File: src/rtl/alu_retry_ctrl.sv
// Transaction controller around the checked 3-bit add/subtract datapath.
// Retries failing evaluations, tags unrecoverable results, counts errors, locks out on repeated faults.
module alu_retry_ctrl #(
  parameter int unsigned MAX_RETRY   = 2,
  parameter int unsigned FAULT_LIMIT = 3,
  parameter int unsigned CNT_W       = 8
) (
  input  logic             clk,
  input  logic             rst_n,
  input  logic             in_valid,
  output logic             in_ready,
  input  logic [2:0]       in_a,
  input  logic [2:0]       in_b,
  input  logic             in_par,
  input  logic [2:0]       in_c,
  output logic [2:0]       alu_a,
  output logic [2:0]       alu_b,
  output logic             alu_par,
  output logic [2:0]       alu_c,
  input  logic [2:0]       alu_x,
  input  logic             alu_xc,
  input  logic             alu_err,
  output logic             out_valid,
  input  logic             out_ready,
  output logic [2:0]       out_x,
  output logic             out_xc,
  output logic             out_fault,
  output logic [CNT_W-1:0] err_count,
  output logic             locked
);

  localparam int unsigned RW = (MAX_RETRY < 1) ? 1 : $clog2(MAX_RETRY + 1);
  localparam int unsigned FW = $clog2(FAULT_LIMIT + 1);

  typedef enum logic [1:0] {
    S_IDLE = 2'd0,
    S_EVAL = 2'd1,
    S_OUT  = 2'd2,
    S_LOCK = 2'd3
  } state_t;

  state_t           state_q, state_d;
  logic [2:0]       alu_a_q, alu_a_d, alu_b_q, alu_b_d, alu_c_q, alu_c_d;
  logic             alu_par_q, alu_par_d;
  logic [2:0]       out_x_q, out_x_d;
  logic             out_xc_q, out_xc_d, out_fault_q, out_fault_d;
  logic [CNT_W-1:0] err_count_q, err_count_d;
  logic [RW-1:0]    retry_q, retry_d;
  logic [FW-1:0]    consec_q, consec_d;
  logic             retry_done;

  assign retry_done = (retry_q == RW'(MAX_RETRY));

  // State register
  always_ff @(posedge clk) begin
    if (!rst_n) state_q <= S_IDLE;
    else        state_q <= state_d;
  end

  // Next-state logic
  always_comb begin
    state_d = state_q;
    case (state_q)
      S_IDLE: if (in_valid) state_d = S_EVAL;
      S_EVAL: if (!alu_err || retry_done) state_d = S_OUT;
      S_OUT:  if (out_ready) state_d = (consec_q == FW'(FAULT_LIMIT)) ? S_LOCK : S_IDLE;
      S_LOCK: state_d = S_LOCK;
      default: state_d = S_IDLE;
    endcase
  end

  // Handshake and status decode of the registered state
  always_comb begin
    in_ready  = (state_q == S_IDLE);
    out_valid = (state_q == S_OUT);
    locked    = (state_q == S_LOCK);
  end

  // Operand, result and counter updates
  always_comb begin
    alu_a_d     = alu_a_q;
    alu_b_d     = alu_b_q;
    alu_c_d     = alu_c_q;
    alu_par_d   = alu_par_q;
    out_x_d     = out_x_q;
    out_xc_d    = out_xc_q;
    out_fault_d = out_fault_q;
    err_count_d = err_count_q;
    retry_d     = retry_q;
    consec_d    = consec_q;
    case (state_q)
      S_IDLE: begin
        if (in_valid) begin
          alu_a_d   = in_a;
          alu_b_d   = in_b;
          alu_c_d   = in_c;
          alu_par_d = in_par;
          retry_d   = '0;
        end
      end
      S_EVAL: begin
        if (!alu_err) begin
          out_x_d     = alu_x;
          out_xc_d    = alu_xc;
          out_fault_d = 1'b0;
          consec_d    = '0;
        end else begin
          if (err_count_q != {CNT_W{1'b1}}) err_count_d = err_count_q + CNT_W'(1);
          if (!retry_done) begin
            retry_d = retry_q + RW'(1);
          end else begin
            out_x_d     = alu_x;
            out_xc_d    = alu_xc;
            out_fault_d = 1'b1;
            if (consec_q != FW'(FAULT_LIMIT)) consec_d = consec_q + FW'(1);
          end
        end
      end
      default: ;
    endcase
  end

  always_ff @(posedge clk) begin
    if (!rst_n) begin
      alu_a_q     <= '0;
      alu_b_q     <= '0;
      alu_c_q     <= '0;
      alu_par_q   <= 1'b0;
      out_x_q     <= '0;
      out_xc_q    <= 1'b0;
      out_fault_q <= 1'b0;
      err_count_q <= '0;
      retry_q     <= '0;
      consec_q    <= '0;
    end else begin
      alu_a_q     <= alu_a_d;
      alu_b_q     <= alu_b_d;
      alu_c_q     <= alu_c_d;
      alu_par_q   <= alu_par_d;
      out_x_q     <= out_x_d;
      out_xc_q    <= out_xc_d;
      out_fault_q <= out_fault_d;
      err_count_q <= err_count_d;
      retry_q     <= retry_d;
      consec_q    <= consec_d;
    end
  end

  assign alu_a     = alu_a_q;
  assign alu_b     = alu_b_q;
  assign alu_c     = alu_c_q;
  assign alu_par   = alu_par_q;
  assign out_x     = out_x_q;
  assign out_xc    = out_xc_q;
  assign out_fault = out_fault_q;
  assign err_count = err_count_q;

endmodule

File: config.mk
export PLATFORM = asap7
export DESIGN_NAME = alu_retry_ctrl
export DESIGN_NICKNAME = d
export VERILOG_FILES = /design/src/rtl/alu_retry_ctrl.sv
export SDC_FILE = /design/constraint.sdc
export NUM_CORES = 1
export LEC_CHECK = 0
export BUFFER_PORTS_ARGS = -buffer_cell BUFx4_ASAP7_75t_R
export CORE_MARGIN = 1
export CORE_UTILIZATION = 51
export CORNER = BC
export CTS_CLUSTER_DIAMETER = 40
export DETAILED_ROUTE_END_ITERATION = 12
export HOLD_SLACK_MARGIN = 3.0
export PLACE_DENSITY = 0.9
export SKIP_CTS_REPAIR_TIMING = 1
export SYNTH_ARGS = -nofsm -noshare
export SYNTH_HDL_FRONTEND = slang
export SYNTH_SLANG_ARGS = --single-unit
File: constraint.sdc
# times in ps, capacitances in fF
create_clock -name clk -period 205 [get_ports clk]
set_input_delay 30.75 -clock clk [delete_from_list [all_inputs] [get_ports clk]]
set_output_delay 30.75 -clock clk [all_outputs]
set_load 1 [all_outputs]
==> run metrics, run 1 <==
outcome completed; Clock Latency Late Sink 36 ps; antenna viol nets, final 0; Largest stage delay, worst path between 60 and 70 ps; Nets 225; Critical Path Fanout Max 12; FMAX 5290 MHz; HPWL after DPL 304 um; die area 68.0 sq um; Routability Congestion 0.525; Initial DRC Count 35; commonest non-fill, non-tap cell in the layout BUFx4; startpoint types flop; Initial DRT Pass Iterations 2; cell area after synthesis around 20 sq um; Detailed Route WL 391 um; via/cell ratio 6.46; final max-slew violation count 0; max cap viols 0; Buffers on Ports 44; Rows 22; internal power approximately 440 uW; CTS tree built; Worst Tran Pin Value 55.0 ps; Area Overhead vs Synth 29.2%; Cell variety after synth 24; DR WL/cell 1.56 um; sw frac 0.298; Sw Pwr 187 uW; Ports 45; CTS sink count 29; first-pass GRT wire length 650 um; CP endpoint kind primary output; die height approximately 8 um; Layout Utilization 0.697; CP max-delay cell DFFHQNx1; setup violators final 0; remaining global-route overflow 0; CP top delay family flip-flops; top post-synthesis cells by area DFFHQNx1 42%, OA211x2 11%, INVx1 6.8%, AO21x1 6.2%, OR3x1 4.4%; Peak VDD IR 0.00617 V; H-Tree Depth 2; Seq/Total Area, Yosys 0.425; share of layout cells above drive strength 1 0.408; post-synth top area cell DFFHQNx1; Final min period 189 ps; CTS Buf Count 5; chip width 8.25 um; Syn Nets 181; Yosys top cell area share 0.425; Pwr Density roughly 24,000 nW/um^2; CP bufs+invs 1; routed wl M4 37 um; yosys warns 1; Hold WC Path Type in2reg; skew final ~2.8 ps; wl on M2 144 um; Final TNS setup 0 ps; most frequent cells in the layout 44 x BUFx4, 31 x INVx1, 29 x DFFHQNx1; Slew Limit Headroom 0.828; root buf cell BUFx2; Clock Path Buffers 2; vias in the first global route ~1,500; period utilization 0.923; part of the power in the clock network 0.191; CTS clk-pin slew, worst paths 20 ps; LEAKAGE 0.0158 uW; final-report hold violation count 0; Initial Util 0.540; CP Cell Sequence AND2x2, BUFx4; Vias 1,616; Mapped Cells approximately 160; diodes inserted 0; RSZ-0062 raised after global routing no; Core Area 36.9 sq um; M3 wire len 189 um; syn_area_per_cell 0.123 sq um; Comb pwr share 0.366; CP Class reg2out; Tot Pwr 625 uW; register bit total from synthesis 29; Critical Path AT 158 ps; GRT Util Overall 0.0751; CP required 174 ps; sequential share of power 0.444; DRC viols 0; pin count of the biggest net entering global routing 29
metal layers:
layer,up-vias,global-route usage,part of all wire
M7,-,0,0
M6,0,0,0
M5,0,0.0316,0.049
M4,29,0.0276,0.095
M3,109,0.152,0.48
M2,836,0.155,0.37
M1,642,-,-
path summary, 6_finish.rpt:
path,start,endpoint,slack (ps),cells after the start
worst max-delay path,state_q[0]$_SDFFE_PN0P_,in_ready,16,2
worst min-delay path,in_c[0],alu_c[0]$_SDFFE_PN0P_,19,2
worst max register to register,state_q[0]$_SDFFE_PN0P_,retry_q[0]$_SDFFE_PN0P_,29,4
worst min register to register,out_fault$_SDFFE_PN0P_,out_fault$_SDFFE_PN0P_,40,1
area by class of cell:
type,instances,area (sq um)
fillers,200,11.2
multi-input cells,94,9.49
flip-flops and latches,29,8.46
repair buffers,45,4.58
inverters,31,1.36
well taps,44,1.28
clock buffers,7,0.554
cell usage after synthesis:
| cell | number |
|---|---|
| INVx1 | 31 |
| DFFHQNx1 | 29 |
| OA211x2 | 19 |
| AO21x1 | 14 |
| OR3x1 | 10 |
| NAND2x1 | 9 |
| AND3x1 | 8 |
| BUFx2 | 7 |
| OA21x2 | 5 |
| OAI21x1 | 5 |
| AND2x2 | 4 |
| NOR2x1 | 4 |
| OR4x1 | 4 |
| AOI21x1 | 2 |
| OR2x2 | 2 |
| AND4x1 | 1 |
| AND5x1 | 1 |
| AO32x1 | 1 |
| AOI211x1 | 1 |
| AOI221x1 | 1 |
| BUFx3 | 1 |
| OR3x4 | 1 |
| OR4x2 | 1 |
| OR5x1 | 1 |
flip-flops by register name, summed over array words and instances (netlist names):
name / cells
out_fault: 1
alu_a: 3
err_count: 8
retry_q: 2
out_x: 3
state_q: 2
out_xc: 1
alu_c: 3
alu_par: 1
consec_q: 2
alu_b: 3
per-stage QoR:
stage | hold slack [ps] | area (sq um) | setup WS [ps] | instances
4_1_cts | 18.6 | 25.7 | 16.4 | 250
3_3_place_gp | 39.5 | 25.2 | 30.1 | 243
6_report | 19.0 | 25.7 | 15.8 | 250
5_1_grt | 17.0 | 25.7 | 9.93 | 250
3_5_place_dp | 39.5 | 25.2 | 26.4 | 243
2_1_floorplan | 37.8 | 19.9 | 38.4 | 162
power groups by stage:
stage               clock (uW)  sequential [uW]  combinational [uW]
finish                     119              278                 229
global route               125              279                 240
CTS                        121              278                 229
detailed placement           0              286                 228
global placement             0              286                 226
floorplan                    0              277                 171
cells by family (layout without fill, tap and decap cells):
group / count (synthesis) / after routing / synth area share
simple gates: 46 / 46 / 0.212
buf+inv: 39 / 83 / 0.0982
compound gates: 48 / 48 / 0.264
flops: 29 / 29 / 0.425
Note: power is estimated with default switching activity, not from simulation.
==> run 2: changes to the inputs <==
- clock period: 205 -> 220 ps (I/O delays scaled with it)
==> run metrics, run 2 (same netlist as run 1, synthesis figures left out) <==
outcome completed; Peak VDD IR 0.00614 V (-0.46%); CP max-delay cell DFFHQNx1; worst r2r dst retry_q[0]$_SDFFE_PN0P_; worst setup margin 29.3 ps (+13.5 ps); flop-to-flop setup slack 43 ps (+14 ps); final-report hold violation count 0 (unchanged); pre-CTS setup slack 40.7 ps (+14.3 ps); Core Area 36.9 sq um (unchanged); Buffers on Ports 44 (unchanged); via/cell ratio 6.33 (-2.1%); HPWL after DPL 309 um (+1.6%); skew final 2.82 ps (+0.0440 ps); H-Tree Depth 2 (unchanged); RSZ-0062 raised after global routing no; LEAKAGE 0.0162 uW (+2.3%); Critical Path AT 158 ps (about the same); Worst Tran Pin Value 57.4 ps (+2.41 ps); Clock Path Buffers 2 (unchanged); Slew Limit Headroom 0.821 (-0.00753); Final TNS setup 0 ps (unchanged); Tot Pwr 637 uW (+1.9%); Initial DRC Count 34 (-2.9%); chip width 8.25 um (unchanged); root buf cell BUFx2; Hold WC Path Type in2reg; CP endpoint kind primary output; DR WL/cell 1.57 um (+0.62%); DRC viols 0 (unchanged); Largest stage delay, worst path 62 ps (about the same); CP startpoint state_q[0]$_SDFFE_PN0P_; antenna viol nets, final 0 (unchanged); CTS tree built; CP Capture Point in_ready; GRT Util Overall 0.0762 (+0.00110); Layout Utilization 0.707 (+0.00949); CTS sink count 29 (unchanged); period utilization 0.867; share of layout cells above drive strength 1 0.411 (+0.00286); die area 68.0 sq um (unchanged); Final min period between 150 and 200 ps; first-pass GRT wire length 665 um (+2.3%); CP required 187 ps (+13 ps); final max-slew violation count 0 (unchanged); setup violators final 0 (unchanged); startpoint types flop; Critical Path Fanout Max 12 (unchanged); Pwr Density 24,400 nW/um^2 (+0.49%); Reg2Reg Depth 4 (unchanged); Rows 22 (unchanged); most frequent cells in the layout 44 x BUFx4, 31 x INVx1, 29 x DFFHQNx1; CTS clk-pin slew, worst paths 21 ps (about the same); vias in the first global route 1,567 (+1.4%); max cap viols 0 (unchanged); Detailed Route WL 395 um (+1.0%); Vias 1,588 (-1.7%); Initial DRT Pass Iterations 2 (unchanged); diodes inserted 0 (unchanged); Area Overhead vs Synth 31.0%; Worst R2R Start state_q[0]$_SDFFE_PN0P_; CP Cell Sequence AND2x2, BUFx4; Routability Congestion 0.507 (-3.3%); Ports 45 (unchanged); commonest non-fill, non-tap cell in the layout BUFx4; remaining global-route overflow 0 (unchanged); Nets 225 (unchanged); FMAX 5240 MHz; max FFs per register 8 (unchanged); die height 8.25 um (unchanged); Initial Util 0.540 (unchanged); CTS Buf Count 5 (unchanged); CP Class reg2out; pin count of the biggest net entering global routing 29 (unchanged); Clock Latency Late Sink 36 ps (about the same)
## run 2: changes by cell type in the layout (fill, tap and decap cells not counted), sizes merged
cell  delta
BUF      +1
## run 2: where the power goes
group	internal, uW	switching (uW)
sequential	242	16.3
combinational	119	95.0
clock	97.2	67.2
## run 2: metal layers
metal  wire length [um]  global-route usage  share of wire  up-vias
M7                    0                   0              0        -
M4                   36              0.0295          0.091       26
M3                  196               0.154           0.50       97
M1                    -                   -              -      643
M5                   16              0.0245          0.041        0
M2                  145               0.163           0.37      822
M6                    0                   0              0        0
## run 2: per-stage QoR
stage	hold WS (ps)	area, sq um	std cells
4_1_cts	20.2	26.1	251
5_1_grt	18.2	26.1	251
3_5_place_dp	40.1	25.2	243
3_3_place_gp	39.5	25.2	243
2_1_floorplan	37.8	19.9	162
6_report	20.5	26.1	251
## run 2: cell type report
type	count	area, sq um
Sequential cell	29	8.46
Clock buffer	8	0.904
Inverter	31	1.36
Fill cell	198	10.8
Timing Repair Buffer	45	4.58
Tap cell	44	1.28
Multi-Input combinational cell	94	9.49
## run 2: worst min path at each step
stage	startpoint	to	slack, ps	depth (start not counted)
global placement	out_fault$_SDFFE_PN0P_	out_fault$_SDFFE_PN0P_	39	1
CTS	in_par	alu_par$_SDFFE_PN0P_	20	2
floorplan	out_fault$_SDFFE_PN0P_	out_fault$_SDFFE_PN0P_	38	1
detailed placement	out_fault$_SDFFE_PN0P_	out_fault$_SDFFE_PN0P_	40	1
global route	in_b[1]	alu_b[1]$_SDFFE_PN0P_	18	2
finish	in_c[0]	alu_c[0]$_SDFFE_PN0P_	20	2
## run 2: critical path, delay by kind of cell (launching register included)
kind / cells / cell delay (ps)
DFF: 1 / 62
and+or+nand+nor: 1 / 35
buffers and inverters: 1 / 24
==> run 3: changes to the inputs <==
- ABC_AREA: default -> 1
- PLACE_DENSITY: 0.9 -> 0.89
==> run metrics, run 3 <==
outcome completed; Seq/Total Area, Yosys 0.373 (-0.0517); Final TNS setup 0 ps (unchanged); skew final 2.48 ps (-0.337 ps); CTS Buf Count 5 (unchanged); Clock Path Buffers 2 (unchanged); diodes inserted 0 (unchanged); root buf cell BUFx2; ys flop type DFFHQNx1; Initial DRC Count 18 (-47%); DR WL/cell 1.32 um (-16%); chip width 8.67 um (+5.1%); setup violators final 0 (unchanged); CTS sink count 29 (unchanged); routed wl M4 24 um (-33%); register bit total from synthesis 29 (unchanged); Hold WC Path Type in2reg; startpoint types flop; Core Area 42.7 sq um (+16%); CTS clk-pin slew, worst paths 20 ps (about the same); post-synth top area cell DFFHQNx1; Slew Limit Headroom 0.735 (-0.0857); yosys warns 1 (unchanged); pin count of the biggest net entering global routing 23 (-21%); Area Overhead vs Synth 25.9%; max cap viols 0 (unchanged); Critical Path AT 170 ps (+12 ps); CP top delay family flip-flops; Clock Latency Late Sink 35 ps (about the same); Routability Congestion 0.492 (-3.0%); CP required 187 ps (about the same); Ports 45 (unchanged); Peak VDD IR 0.00460 V (-25%); share of layout cells above drive strength 1 0.427 (+0.0167); CP max-delay cell DFFHQNx1; CP bufs+invs 2 (+1); antenna viol nets, final 0 (unchanged); commonest non-fill, non-tap cell in the layout BUFx4; wl on M2 149 um (+2.8%); remaining global-route overflow 0 (unchanged); first-pass GRT wire length 638 um (-4.1%); cell area after synthesis 22.7 sq um (+14%); most frequent cells in the layout 44 x BUFx4, 32 x INVx1, 29 x DFFHQNx1; Yosys top cell area share 0.373 (-0.0517); CP Class reg2out; top post-synthesis cells by area DFFHQNx1 37%, OA21x2 10%, AOI21x1 7.7%, NAND2x1 7.3%, INVx1 6.2%; Critical Path Fanout Max 9 (-3); HPWL after DPL 293 um (-5.3%); Max Used Layer M5; die area 75.1 sq um (+10%); RSZ-0062 raised after global routing no; LEAKAGE 0.0172 uW (+6.3%); Rows 24 (+9.1%); worst setup margin 17.3 ps (-12.0 ps); final max-slew violation count 0 (unchanged); via/cell ratio 5.49 (-13%); Buffers on Ports 44 (unchanged); Worst Tran Pin Value 84.8 ps (+27.4 ps); FMAX 4930 MHz (-5.9%); CP Cell Sequence NAND2x1, INVx1, BUFx4; M3 wire len 162 um (-17%); CP endpoint kind primary output; syn_area_per_cell 0.124 sq um (+1.3%); H-Tree Depth 2 (unchanged); Pwr Density 24,200 nW/um^2 (-1.2%); list of most frequent post-synthesis cells 32 x INVx1, 29 x DFFHQNx1, 23 x OA21x2, 19 x NAND2x1, 16 x NOR2x1; period utilization 0.922 (+0.0546); Vias 1,510 (-4.9%); Layout Utilization 0.668 (-0.0387); Nets 246 (+9.3%); DRC viols 0 (unchanged); Final min period 203 ps (+12.0 ps); pre-CTS setup slack 37.3 ps (-3.41 ps); Syn Nets 201 (+11%); max FFs per register 8 (unchanged); GRT Util Overall 0.0656 (-0.0106); Initial Util 0.531 (-0.00881); most frequent cell after synthesis INVx1; die height 8.67 um (+5.1%); Detailed Route WL 362 um (-8.4%); Mapped Cells 182 (+12%); ys async rst share 0 (unchanged); final-report hold violation count 0 (unchanged); Cell variety after synth 25 (+4.2%); Initial DRT Pass Iterations 2 (unchanged); vias in the first global route 1,525 (-2.7%); CTS tree built; Largest stage delay, worst path 71 ps (+9 ps)
run 3: cell count changes after synthesis, moves of 3 or more:
cell,before,now
OA211x2,19,0
OA21x2,5,23
AOI21x1,2,15
NOR2x1,4,16
AO21x1,14,3
NAND2x1,9,19
OR3x1,10,0
OAI21x1,5,12
AND3x1,8,2
NOR2x2,0,5
BUFx2,7,4
NAND2x2,0,3
OR4x1,4,1
run 3: worst reg2reg max path: stages (launching register included):
cell and delay [ps]:
DFFHQNx1 73, AND3x4 40, INVx1 30, AO21x1 25, AOI21x1 9
run 3: layout make-up:
cell class / count / area (sq um)
Multi-Input combinational cell: 109 / 11.7
Inverter: 38 / 1.91
Clock buffer: 7 / 0.554
Tap cell: 48 / 1.40
Timing Repair Buffer: 44 / 4.49
Fill cell: 226 / 14.2
Sequential cell: 29 / 8.46
run 3: kinds of logic (layout without fill, tap and decap cells):
group / after synthesis / after routing / synth area share
xor gates and xnor gates: 2 / 2 / 0.0142
buffers and inverters: 44 / 89 / 0.110
AOI/OAI and AO/OA: 53 / 53 / 0.254
DFF: 29 / 29 / 0.373
and+or+nand+nor: 54 / 54 / 0.248
run 3: metrics by stage:
stage | total power [uW] | instances | instance area, sq um | hold slack, ps
2_1_floorplan | 518 | 182 | 22.7 | 35.2
3_3_place_gp | 585 | 268 | 28.0 | 35.8
3_5_place_dp | 587 | 268 | 28.0 | 36.2
4_1_cts | 694 | 275 | 28.5 | 14.3
5_1_grt | 713 | 275 | 28.5 | 12.6
6_report | 689 | 275 | 28.5 | 15.4
run 3: worst paths after layout:
kind | startpoint | end | slack, ps | cells after the start
worst max-delay path | state_q[1]$_SDFFE_PN0P_ | in_ready | 17 | 3
worst min register to register | out_x[1]$_SDFFE_PN0P_ | out_x[1]$_SDFFE_PN0P_ | 36 | 1
worst max register to register | state_q[1]$_SDFFE_PN0P_ | retry_q[0]$_SDFFE_PN0P_ | 31 | 4
worst min-delay path | in_b[0] | alu_b[0]$_SDFFE_PN0P_ | 15 | 2
run 3: routing by layer:
| layer | track usage | vias to the layer above |
|---|---|---|
| M7 | 0 | - |
| M1 | - | 651 |
| M2 | 0.138 | 756 |
| M6 | 0 | 0 |
| M3 | 0.121 | 66 |
| M5 | 0.0396 | 0 |
| M4 | 0.0232 | 37 |
run 3: report_power, final:
group / leakage [uW] / switching, uW / internal (uW)
Combinational: 0.0121 / 142 / 144
Sequential: 0.00473 / 35.0 / 257
Clock: 0.000348 / 64.3 / 47.2
Total: 0.0172 / 241 / 448
